`config.mk`:
```
export PLATFORM = ihp-sg13g2
export DESIGN_NAME = seg7_scan_decoder
export DESIGN_NICKNAME = d
export VERILOG_FILES = /design/src/rtl/seg7_scan_decoder.sv
export SDC_FILE = /design/constraint.sdc
export NUM_CORES = 1
export LEC_CHECK = 0
export BUFFER_PORTS_ARGS = -buffer_cell sg13g2_buf_4
export CAP_MARGIN = 15
export CORE_UTILIZATION = 55
export CTS_CLUSTER_SIZE = 5
export DETAILED_ROUTE_END_ITERATION = 12
export HOLD_SLACK_MARGIN = 0.02
export PLACE_DENSITY = 0.78
export RECOVER_POWER = 100
export SETUP_SLACK_MARGIN = 0.5
export SLEW_MARGIN = 20
export SYNTH_ARGS = -nofsm -noshare
export SYNTH_HDL_FRONTEND = slang
export SYNTH_SLANG_ARGS = --single-unit
export TNS_END_PERCENT = 5
```
`constraint.sdc`:
```
create_clock -name clk -period 2.4 [get_ports clk]
set_input_delay 0.12 -clock clk [delete_from_list [all_inputs] [get_ports clk]]
set_output_delay 0.12 -clock clk [all_outputs]
set_load 0.1 [all_outputs]
```
`src/rtl/seg7_scan_decoder.sv`:
```
// Watches a multiplexed active-low 7-segment bus, debounces and decodes each digit,
// and hands complete multi-digit frames to a consumer over valid/ready.
module seg7_scan_decoder #(
  parameter int unsigned DIGITS = 4,
  parameter int unsigned STABLE = 4
) (
  input  logic                  clk,
  input  logic                  reset,
  input  logic [6:0]            seg,
  input  logic [DIGITS-1:0]     dig,
  output logic [4*DIGITS-1:0]   out_val,
  output logic [DIGITS-1:0]     out_blank,
  output logic [DIGITS-1:0]     out_err,
  output logic                  out_valid,
  input  logic                  out_ready,
  output logic                  overrun
);

  localparam int unsigned BW = DIGITS + 7;
  localparam int unsigned CW = $clog2(STABLE + 1);

  typedef enum logic {COLLECT, SNAP} state_t;

  state_t              state, state_next;
  logic [BW-1:0]       s1, s2;
  logic [CW-1:0]       cnt, cnt_next;
  logic [DIGITS-1:0]   s1_dig, s2_dig;
  logic [6:0]          s2_seg;
  logic                s1_onehot;
  logic                cap;
  logic [DIGITS-1:0]   cap_sel, got_mask, got_base, got_next, wr;
  logic [5:0]          dec;
  logic                snap, hs, drop;
  logic [4*DIGITS-1:0] col_val;
  logic [DIGITS-1:0]   col_blank, col_err;

  // Returns {err, blank, nibble} for one active-low segment pattern.
  function automatic logic [5:0] decode(input logic [6:0] p);
    logic [5:0] r;
    r = 6'b10_0000;
    case (p)
      7'b1000000: r = 6'h00;
      7'b1111001: r = 6'h01;
      7'b0100100: r = 6'h02;
      7'b0110000: r = 6'h03;
      7'b0011001: r = 6'h04;
      7'b0010010: r = 6'h05;
      7'b0000010: r = 6'h06;
      7'b1111000: r = 6'h07;
      7'b0000000: r = 6'h08;
      7'b0010000: r = 6'h09;
      7'b0001000: r = 6'h0A;
      7'b0000011: r = 6'h0B;
      7'b1000110: r = 6'h0C;
      7'b0100001: r = 6'h0D;
      7'b0000110: r = 6'h0E;
      7'b0001110: r = 6'h0F;
      7'b1111111: r = 6'b01_0000;
      default:    r = 6'b10_0000;
    endcase
    return r;
  endfunction

  assign s1_dig    = s1[BW-1:7];
  assign s2_dig    = s2[BW-1:7];
  assign s2_seg    = s2[6:0];
  assign s1_onehot = (s1_dig != '0) && ((s1_dig & (s1_dig - DIGITS'(1))) == '0);
  assign dec       = decode(s2_seg);

  // s1 is the value s2 takes next, so comparing it to s2 tracks "s2 unchanged".
  always_comb begin
    cnt_next = '0;
    if (s1_onehot) begin
      if (s1 == s2) cnt_next = (cnt == CW'(STABLE)) ? cnt : cnt + CW'(1);
      else          cnt_next = CW'(1);
    end
    cap     = (cnt == CW'(STABLE - 1)) && (cnt_next == CW'(STABLE));
    cap_sel = cap ? s2_dig : '0;
  end

  always_ff @(posedge clk or posedge reset) begin
    if (reset) begin
      s1  <= '0;
      s2  <= '0;
      cnt <= '0;
    end else begin
      s1  <= {dig, seg};
      s2  <= s1;
      cnt <= cnt_next;
    end
  end

  // Frame FSM: SNAP is the single edge that moves a full frame to the outputs.
  always_comb begin
    state_next = state;
    snap       = 1'b0;
    got_base   = got_mask;
    case (state)
      COLLECT: if (&(got_mask | cap_sel)) state_next = SNAP;
      SNAP: begin
        snap       = 1'b1;
        got_base   = '0;
        state_next = COLLECT;
      end
      default: state_next = COLLECT;
    endcase
    wr       = cap_sel & ~got_base;
    got_next = got_base | cap_sel;
  end

  always_ff @(posedge clk or posedge reset) begin
    if (reset) begin
      state    <= COLLECT;
      got_mask <= '0;
    end else begin
      state    <= state_next;
      got_mask <= got_next;
    end
  end

  always_ff @(posedge clk or posedge reset) begin
    if (reset) begin
      col_val   <= '0;
      col_blank <= '0;
      col_err   <= '0;
    end else begin
      for (int i = 0; i < int'(DIGITS); i++) begin
        if (wr[i]) begin
          col_val[4*i +: 4] <= dec[3:0];
          col_blank[i]      <= dec[4];
          col_err[i]        <= dec[5];
        end
      end
    end
  end

  assign hs   = out_valid && out_ready;
  assign drop = snap && out_valid && !out_ready;

  // A snapshot meeting a handshake replaces the accepted frame; otherwise it is dropped.
  always_ff @(posedge clk or posedge reset) begin
    if (reset) begin
      out_val   <= '0;
      out_blank <= '0;
      out_err   <= '0;
      out_valid <= 1'b0;
      overrun   <= 1'b0;
    end else begin
      if (snap && !drop) begin
        out_val   <= col_val;
        out_blank <= col_blank;
        out_err   <= col_err;
        out_valid <= 1'b1;
      end else if (hs) begin
        out_valid <= 1'b0;
      end
      if (drop)    overrun <= 1'b1;
      else if (hs) overrun <= 1'b0;
    end
  end

endmodule

```
==> flow_summary.json, run 1 <==
{
  "place_hpwl_um": 6979,
  "timing.final.max_slew_violations": 0,
  "power_frac_seq": 0.667,
  "die_w_um": 142.0,
  "hold_depth": 0,
  "finalSetupViolations": 0,
  "drv_fanout": 1,
  "routabilityCongestion": 0.4683,
  "die_h_um": 142.0,
  "cts_hold_buf": 12,
  "fin_nets": 373,
  "die-area_sq_um": 20160,
  "synthDistinctLibCells": 30,
  "use_metal3": 0.1044,
  "gr-usage-metal2": 0.1682,
  "r2r_end": "col_val[8]",
  "cts-resized-gates": 0,
  "drtAntennaViolNets": 0,
  "cp-start-kind": "register",
  "n_fill_cell": 506,
  "grt_max_degree": 17,
  "pwr-share-comb": 0.034,
  "swShare": 0.1371,
  "antenna_cells": 0,
  "share_clk_of_total_power": 0.299,
  "drive_above_1_share": 0.05042,
  "busiest_layer": "Metal2",
  "wl_per_cell_um": 25.28,
  "timing.setup.tns_ns": 0,
  "critical_path_class": "reg -> reg",
  "period_needed_ns": 1.859,
  "relSlewSlack": 0.7800,
  "routed_wl_um": 9024,
  "drt_pass1_iterations": 4,
  "overflow": 0,
  "ys_warn_count": 1,
  "p_int_mw": 2.351,
  "cts_tree": "built",
  "core_sq_um": 10880,
  "cts.sinks": 80,
  "r2r_slack_ns": 0.54,
  "synth_cells": 280,
  "place_ws_ns": 0.7502,
  "endpoint_kind": "register",
  "worstHoldStart": "s1[3]",
  "drv_cap": 0,
  "crit_top_cell": "nand4_1",
  "track_usage": 0.06643,
  "cts_htree_levels": 4,
  "post-route-drc-count": 0,
  "synth_area_sq_um": 6296,
  "rsz0062_at_grt": "false",
  "hp-class": "reg -> reg",
  "grt_pass1_vias": 2441,
  "cellPowerDensity_nw_per_um2": 378.8,
  "ys_ff_latch": 80,
  "hold_violations": 0,
  "clock_latency_ns": 0.33,
  "nWellTaps": 0,
  "placed_cell_area_sq_um": 6819,
  "max_stage_delay_ns": 0.61,
  "period_share": 0.7744,
  "ir_drop_mv": 4.001,
  "r2r_start": "s2[4]",
  "syn_area_per_cell_sq_um": 22.49,
  "cp_slowest_cell": "nand4_1",
  "root_buffer": "buf_4",
  "clkTransAtPathRegs_ns": 0.03,
  "placementRows": 27,
  "worstMarginPinSlew_ns": 0.5517,
  "synth_nets": 294,
  "numCtsBuffers": 17,
  "worst-path-max-fanout": 8,
  "io_buffers": 39,
  "vias": 2292,
  "io_pins": 40,
  "ys_seq_area_frac": 0.6225,
  "fmax_mhz": 538.0,
  "initial_core_util": 0.5789,
  "violations": "fanout limit",
  "reg2reg_depth": 5,
  "clock_skew_ns": 0.003023,
  "post_drt_via_cell_ratio": 6.420,
  "crit_chain": "xnor2_1 > nand4_1 > nor3_1 > nand4_1 > mux2_1",
  "whs_ns": 0.2117,
  "crit_arrival_ns": 2.07,
  "p_leak_nw": 276.8,
  "worstHoldEndpoint": "s2[3]",
  "status": "complete, but fails checks",
  "grtUsagemetal4": 0.0002307,
  "clock_path_buffers": 2,
  "required_ns": 2.61,
  "grt_pass1_wl_um": 15030,
  "fin_area_sq_um": 7194,
  "power_switching_uw": 373.7,
  "drt-initial-drc-count": 140,
  "cts_setup_buffers": 0,
  "fin_ws_ns": 0.5414,
  "area_growth_pct": 14.27,
  "antenna_found_initial": 0
}
==> worst max-delay path by stage <==
stage          start           to  slack, ns  cells past startpoint
2_1_floorplan  reset       cnt[0]       0.68                      1
4_1_cts        s1[8]   col_err[2]       0.74                      5
6_report       s2[4]   col_val[8]       0.54                      5
3_3_place_gp   s1[8]  col_val[11]       0.75                      5
3_5_place_dp   s2[0]  col_val[13]       0.75                      5
5_1_grt        s2[0]  col_val[15]       0.36                      5
==> cell usage after synthesis (all sizes together) <==
cell type  number  area share
nor3           11       0.017
nor2            9       0.010
and2            5      0.0072
nand3b          2      0.0040
mux2           45        0.13
nor4            5       0.010
a221oi          1      0.0023
inv            10      0.0086
o21ai          14       0.020
a22oi           3      0.0052
nand2          17       0.020
nor2b           5      0.0072
nand3           6      0.0086
dfrbpq         80        0.62
xnor2          13       0.030
or3             1      0.0020
or2             4      0.0058
a21oi          13       0.020
and3            1      0.0020
nand2b          9       0.013
buf            15       0.035
nand4           7       0.012
a21o            4      0.0081
==> registers in the layout, indices dropped and copies added (netlist names) <==
| name | flops |
|---|---|
| s2 | 11 |
| overrun | 1 |
| got_mask | 4 |
| out_valid | 1 |
| s1 | 11 |
| cnt | 3 |
| out_val | 16 |
| out_err | 4 |
| out_blank | 4 |
| state | 1 |
| col_blank | 4 |
| col_err | 4 |
| col_val | 16 |
==> per-stage QoR <==
| step | instances | total power, mW | utilization |
|---|---|---|---|
| floorplan | 280 | 1.897 | - |
| global placement | 328 | 1.916 | 0.6270 |
| detailed placement | 328 | 1.918 | 0.6270 |
| CTS | 357 | 2.743 | 0.6810 |
| global route | 357 | 2.803 | 0.6615 |
| finish | 357 | 2.725 | 0.6615 |
==> logic make-up (layout without fill, tap and decap cells) <==
| logic type | after synthesis | in the layout | synth area share |
|---|---|---|---|
| buf+inv | 25 | 102 | 0.04323 |
| mux | 45 | 45 | 0.1297 |
| flops | 80 | 80 | 0.6225 |
| compound gates | 35 | 35 | 0.05531 |
| simple gates | 82 | 82 | 0.1193 |
| xor+xnor | 13 | 13 | 0.02997 |
==> placed cells by master, fill, tap and decap left out, types with 6 or more instances in the layout <==
cell and count:
dfrbpq_1 80, buf_1 50, mux2_1 45, nand2_1 17, buf_8 16, o21ai_1 14
a21oi_1 13, xnor2_1 13, dlygate4sd3_1 12, dlygate4sd2_1 12, nor3_1 11, inv_1 10
nor2_1 9, nand2b_1 9, nand4_1 7, nand3_1 6
==> layout make-up <==
class | count | area (sq um) | area share
inverters | 10 | 54.43 | 0.007566
multi-input cells | 175 | 2081 | 0.2893
repair buffers | 75 | 747.5 | 0.1039
clock buffers | 17 | 391.9 | 0.05448
flip-flops and latches | 80 | 3919 | 0.5448
==> per-layer routing <==
layer	up-vias	wire [um]
Metal1	1189	-
Metal4	0	215
Metal3	55	3954
Metal2	1048	4854
Metal5	-	0
==> power by group through the flow <==
stage               logic (mW)  clock network (mW)  registers (mW)
global route             0.101               0.882            1.82
finish                  0.0917               0.815            1.82
CTS                     0.0939               0.830            1.82
detailed placement      0.0816                   0            1.84
global placement        0.0801                   0            1.84
floorplan               0.0613                   0            1.84
==> critical path: cells and delay by family, from the launching register on <==
family        cells  cell delay [ns]
flops             1             0.25
xor+xnor          1             0.12
simple gates      3             1.13
mux               1             0.23
(Power assumes the default switching activity.)
==> run 2: changes to the inputs <==
--- a/config.mk
+++ b/config.mk
@@ -5,13 +5,14 @@
 export SDC_FILE = /design/constraint.sdc
 export NUM_CORES = 1
 export LEC_CHECK = 0
+export ABC_AREA = 1
 export BUFFER_PORTS_ARGS = -buffer_cell sg13g2_buf_4
 export CAP_MARGIN = 15
-export CORE_UTILIZATION = 55
+export CORE_UTILIZATION = 51
 export CTS_CLUSTER_SIZE = 5
 export DETAILED_ROUTE_END_ITERATION = 12
 export HOLD_SLACK_MARGIN = 0.02
-export PLACE_DENSITY = 0.78
+export PLACE_DENSITY = 0.77
 export RECOVER_POWER = 100
 export SETUP_SLACK_MARGIN = 0.5
 export SLEW_MARGIN = 20
==> constraint.sdc (replaced) <==
create_clock -name clk -period 1.55 [get_ports clk]
set_input_delay 0.0775 -clock clk [delete_from_list [all_inputs] [get_ports clk]]
set_output_delay 0.0775 -clock clk [all_outputs]
set_load 0.1 [all_outputs]
==> run 2 against run 1 <==
  * The run still ends with fanout limit unresolved
  * Combinational power grew 61%
  * Global-route usage shrank 0.29 points
  * Worst hold slack gained 0.0055 ns
  * Cell count grew 22%
  * Synthesized area shrank 3.2%
  * Clock skew is essentially flat
  * Power grew 55%
  * Core utilization shrank 1.3 points
  * Sequential cell count is the same
  * Cell area grew 3.9%
  * Critical path type unchanged
==> flow_summary.json, run 2 <==
{
  "clock_skew_ns": 0.003314,
  "routed_wl_um": 9159,
  "synth.area.top_cells": "dfrbpq_1 64%, nand2_1 7.7%, o21ai_1 5.4%",
  "timing.final.max_slew_violations": 0,
  "hp-class": "reg -> reg",
  "placed_cell_area_sq_um": 6766,
  "place_hpwl_um": 6672,
  "largest_registers": "col_val (16), out_val (16)",
  "fin_nets": 452,
  "post-route-drc-count": 0,
  "relSlewSlack": 0.8273,
  "ys.flop_type": "dfrbpq_1",
  "drv_fanout": 1,
  "cts.sinks": 80,
  "wl_per_cell_um": 21.01,
  "rsz0062_at_grt": "true",
  "antenna_cells": 0,
  "ys_warn_count": 1,
  "clock_latency_ns": 0.33,
  "fin_ws_ns": 0.1868,
  "endpoint_kind": "register",
  "drtAntennaViolNets": 0,
  "final-instance-count-excl-fill": 436,
  "track_usage": 0.06355,
  "crit_arrival_ns": 1.56,
  "place_ws_ns": 0.1149,
  "post_drt_via_cell_ratio": 5.615,
  "place_inst": 379,
  "critical_path_class": "reg -> reg",
  "synth_area_sq_um": 6096,
  "core_sq_um": 11530,
  "io_pins": 40,
  "violations": "fanout limit",
  "status": "complete, but fails checks",
  "syn_area_per_cell_sq_um": 18.87,
  "area_growth_pct": 22.62,
  "final_util": 0.6482,
  "drt_pass1_iterations": 4,
  "synth.top_cell.area_share": 0.6429,
  "numCtsBuffers": 17,
  "ys_seq_area_frac": 0.6429,
  "period_share": 0.8795,
  "cts_tree": "built",
  "ir_drop_mv": 6.681,
  "whs_ns": 0.2171,
  "use_metal3": 0.09820,
  "layout_commonest_cell": "dfrbpq_1",
  "synthTopCellsByCount": "80 x dfrbpq_1, 65 x nand2_1, 36 x o21ai_1, 34 x inv_1, 17 x nor2_1",
  "cts_htree_levels": 4,
  "grtUsagemetal4": 0,
  "nWellTaps": 0,
  "fmax_mhz": 733.6,
  "finalSetupViolations": 0,
  "gr-usage-metal2": 0.1641,
  "cellPowerDensity_nw_per_um2": 566.6,
  "worstMarginPinSlew_ns": 0.4331,
  "die_w_um": 144.3,
  "grt_pass1_vias": 2482,
  "required_ns": 1.75,
  "initial_core_util": 0.5286,
  "clock_path_buffers": 2,
  "finalPower_mw": 4.236,
  "fin_area_sq_um": 7475,
  "drt-initial-drc-count": 199,
  "routabilityCongestion": 0.4876,
  "period_needed_ns": 1.363,
  "cp-start-kind": "register",
  "grt_max_degree": 17,
  "hold_violations": 0,
  "vias": 2448,
  "synth_nets": 337,
  "p_leak_nw": 300.1,
  "n_fill_cell": 566,
  "drv_cap": 0,
  "mostFrequentLayoutCells": "75 x dfrbpq_1, 68 x buf_1, 63 x nand2_1",
  "ys_ff_latch": 80,
  "synth_most_common_cell": "dfrbpq_1",
  "timing.setup.tns_ns": 0,
  "synth_cells": 323,
  "drive_above_1_share": 0.1055,
  "overflow": 0,
  "die_h_um": 144.3,
  "busiest_layer": "Metal2",
  "die-area_sq_um": 20830,
  "io_buffers": 39,
  "antenna_found_initial": 0,
  "yosys.area.top_type": "dfrbpq_1",
  "worst-path-max-fanout": 5,
  "grt_pass1_wl_um": 14940,
  "placementRows": 28,
  "synthDistinctLibCells": 25,
  "root_buffer": "buf_4",
  "clkTransAtPathRegs_ns": 0.03
}
[run 2: cell count changes after synthesis, moves of 6 or more]
cell,before,now
nor2_1,9,17
mux2_1,45,11
o21ai_1,14,36
nand2_1,17,65
inv_1,10,34
a21oi_1,12,5
nand3_1,6,12
[run 2: layout make-up]
type,instances,area [sq um],share of cell area
multi-input cells,199,1885,0.2522
flip-flops and latches,80,3928,0.5255
clock buffers,17,391.9,0.05243
repair buffers,104,1063,0.1422
inverters,36,206.8,0.02767
[run 2: path summary, 6_finish.rpt]
path,cells past startpoint,slack [ns],start,to
worst max-delay path,10,0.19,s1[8],col_val[8]
worst min-delay path,0,0.22,s1[3],s2[3]
worst max register to register,10,0.19,s1[8],col_val[8]
worst min register to register,0,0.22,s1[3],s2[3]
max in group asynchronous,5,0.51,reset,out_blank[2]
min in group asynchronous,3,0.56,reset,s1[1]
[run 2: logic make-up (layout without fill, tap and decap cells)]
logic type / Yosys count / count (layout) / synth area share
compound gates: 41 / 41 / 0.06101
simple gates: 134 / 134 / 0.1821
buf+inv: 44 / 157 / 0.05030
xor+xnor: 13 / 13 / 0.03095
mux: 11 / 11 / 0.03274
flops: 80 / 80 / 0.6429
[run 2: worst max-delay path, cell delays in order, from the launching register on]
cell	delay (ns)
dfrbpq_1	0.22
xnor2_1	0.11
nand2_1	0.08
nor2_1	0.09
nand2_2	0.07
nor3_2	0.13
nand3_1	0.13
nor2b_1	0.15
buf_2	0.12
inv_4	0.03
o21ai_1	0.10
[run 2: metal layers]
metal / vias to the layer above / wire length, um
Metal5: - / 0
Metal4: 0 / 280
Metal3: 41 / 3864
Metal2: 1073 / 5014
Metal1: 1334 / -
[run 2: power by group]
group          total [mW]  internal [mW]  switching [mW]
logic               0.148         0.0695          0.0784
registers            2.82           2.81          0.0172
clock network        1.26          0.777           0.487
total                4.24           3.65           0.582
[run 2: what timing repair did]
action / in CTS / in global routing
setup buffers: 15 / 12
pin swaps: 8 / 7
gates resized for setup: 11 / 7
setup endpoints to repair: 41 / 51
hold buffers: 13 / 0
hold endpoints to repair: 16 / 0
==> run 3: changes to the inputs <==
--- a/config.mk
+++ b/config.mk
@@ -12,10 +12,10 @@
 export CTS_CLUSTER_SIZE = 5
 export DETAILED_ROUTE_END_ITERATION = 12
 export HOLD_SLACK_MARGIN = 0.02
-export PLACE_DENSITY = 0.77
+export PLACE_DENSITY = 0.88
 export RECOVER_POWER = 100
 export SETUP_SLACK_MARGIN = 0.5
-export SLEW_MARGIN = 20
+export SKIP_LAST_GASP = 1
 export SYNTH_ARGS = -nofsm -noshare
 export SYNTH_HDL_FRONTEND = slang
 export SYNTH_SLANG_ARGS = --single-unit
==> run 3 against run 2 <==
  * The run still ends with fanout limit unresolved
  * Cell area shrank 0.15%
  * Sequential power is essentially flat
  * Register-to-register slack is essentially flat
  * Count of clock-buffer cells in the layout is the same
  * Largest power group unchanged
  * Highest routed layer is now Metal5
==> flow_summary.json, run 3 (synthesized netlist as in run 2, its figures left out) <==
{
  "status": "complete, but fails checks",
  "violations": "fanout limit",
  "drt_pass1_iterations": 4,
  "antenna_cells": 0,
  "grt_max_degree": 17,
  "max_stage_delay_ns": 0.22,
  "busiest_layer": "Metal2",
  "track_usage": 0.06464,
  "timing.final.max_slew_violations": 0,
  "crit_arrival_ns": 1.57,
  "relSlewSlack": 0.8268,
  "layout_commonest_cell": "buf_1",
  "cts.sinks": 80,
  "nWellTaps": 0,
  "r2r_start": "s1[10]",
  "routed_wl_um": 9316,
  "fin_nets": 455,
  "clkTransAtPathRegs_ns": 0.03,
  "startpoint": "s1[10]",
  "path_delay_family": "buffers and inverters",
  "wl_metal3_um": 3788,
  "drtAntennaViolNets": 0,
  "r2r_end": "cnt[0]",
  "cts_tree": "built",
  "antenna_found_initial": 0,
  "post-route-drc-count": 0,
  "grt_pass1_wl_um": 15410,
  "drv_cap": 0,
  "crit_top_cell": "buf_1",
  "place_hpwl_um": 6789,
  "drt-initial-drc-count": 192,
  "root_buffer": "buf_4",
  "cellPowerDensity_nw_per_um2": 567.3,
  "routabilityCongestion": 0.4992,
  "place_ws_ns": 0.07750,
  "area_growth_pct": 22.44,
  "endpoint_kind": "register",
  "gr-usage-metal2": 0.1711,
  "required_ns": 1.76,
  "hold_violations": 0,
  "clock_path_buffers": 2,
  "hold_depth": 0,
  "worstMarginPinSlew_ns": 0.4344,
  "cts_htree_levels": 4,
  "metal4_length_um": 448,
  "vias": 2484,
  "clock_latency_ns": 0.33,
  "grtUsagemetal4": 0.0008764,
  "hp-class": "reg -> reg",
  "worst-path-buf-inv": 9,
  "numCtsBuffers": 17,
  "wl_metal2_um": 5077,
  "p_leak_nw": 304.0,
  "fin_ws_ns": 0.1897,
  "overflow": 0,
  "placementRows": 28,
  "clock_skew_ns": 0.006190,
  "use_metal3": 0.09605,
  "io_pins": 40,
  "grt_pass1_vias": 2499,
  "timing.setup.tns_ns": 0,
  "cp_slowest_cell": "dfrbpq_1",
  "initial_core_util": 0.5286,
  "fmax_mhz": 735.1,
  "die_w_um": 144.3,
  "io_buffers": 39,
  "period_needed_ns": 1.360,
  "largest_registers": "col_val (16), out_val (16)",
  "wl_per_cell_um": 21.22,
  "cp-start-kind": "register",
  "rsz0062_at_grt": "true",
  "ir_drop_mv": 13.00,
  "worst-path-max-fanout": 4,
  "worstHoldStart": "s1[5]",
  "period_share": 0.8776,
  "crit_chain": "xnor2_1 > nand2_1 > nor2_1 > nand2_1 > buf_1 > buf_1 > buf_1 > buf_1 > buf_1 > buf_1 > buf_1 > buf_1 > buf_1 > nor3_1 > nor2_1",
  "finalSetupViolations": 0,
  "drv_fanout": 1,
  "core_sq_um": 11530,
  "reg2reg_depth": 15,
  "post_drt_via_cell_ratio": 5.658,
  "die_h_um": 144.3,
  "r2r_slack_ns": 0.19,
  "drive_above_1_share": 0.1002,
  "critical_path_class": "reg -> reg",
  "worstHoldEndpoint": "s2[5]",
  "mostFrequentLayoutCells": "76 x buf_1, 73 x dfrbpq_1, 65 x nand2_1",
  "die-area_sq_um": 20830,
  "n_fill_cell": 544
}
## run 3: cell types whose count changed in the layout (fill, tap and decap cells not counted), moves of 2 or more
cell and change:
buf_1 +8, buf_2 -3, buf_8 -2, dfrbpq_1 -2, dfrbpq_2 +2, nand2_1 +2, nand2_2 -2
## run 3: worst max path at each step
stage                   end  slack (ns)  depth (start not counted)
3_3_place_gp     col_val[2]        0.16                         10
5_1_grt          col_val[2]        0.02                         11
3_5_place_dp     col_val[0]        0.08                         10
6_report             cnt[0]        0.19                         15
4_1_cts          col_val[0]        0.26                         10
2_1_floorplan  out_blank[0]        0.20                          5
## run 3: stage by stage
| step | instance area, sq um | utilization | hold slack (ns) | cells | power, mW |
|---|---|---|---|---|---|
| CTS | 7601 | 0.6591 | 0.1927 | 431 | 4.273 |
| global placement | 6753 | 0.5856 | 0.1691 | 377 | 2.958 |
| floorplan | 6098 | - | 0.1097 | 323 | 2.922 |
| detailed placement | 6753 | 0.5856 | 0.1693 | 377 | 2.963 |
| global route | 7464 | 0.6473 | 0.2212 | 439 | 4.367 |
| finish | 7464 | 0.6473 | 0.2139 | 439 | 4.235 |
## run 3: power breakdown
| group | total (mW) | internal, mW | switching [mW] |
|---|---|---|---|
| logic | 0.138 | 0.0632 | 0.0750 |
| clock network | 1.27 | 0.776 | 0.495 |
| registers | 2.82 | 2.81 | 0.0170 |
| total | 4.23 | 3.65 | 0.587 |
## run 3: area by class of cell
type,count,area (sq um),share of cell area
inverter,36,208.7,0.02795
multi-input combinational,199,1885,0.2526
clock buffer,17,391.9,0.05250
sequential,80,3932,0.5267
timing repair buffer,107,1047,0.1403
## run 3: metal layers
metal / vias to the layer above / share of wire
Metal1: 1343 / -
Metal4: 2 / 0.048
Metal2: 1069 / 0.54
Metal3: 70 / 0.41
Metal5: - / 0.00011
## run 3: repair_timing
action | in CTS | in global routing
setup endpoints to repair | 31 | 47
hold endpoints to repair | 16 | 0
hold buffers | 13 | 0
pin swaps | 8 | 8
gates resized for setup | 13 | 6
setup buffers | 24 | 8
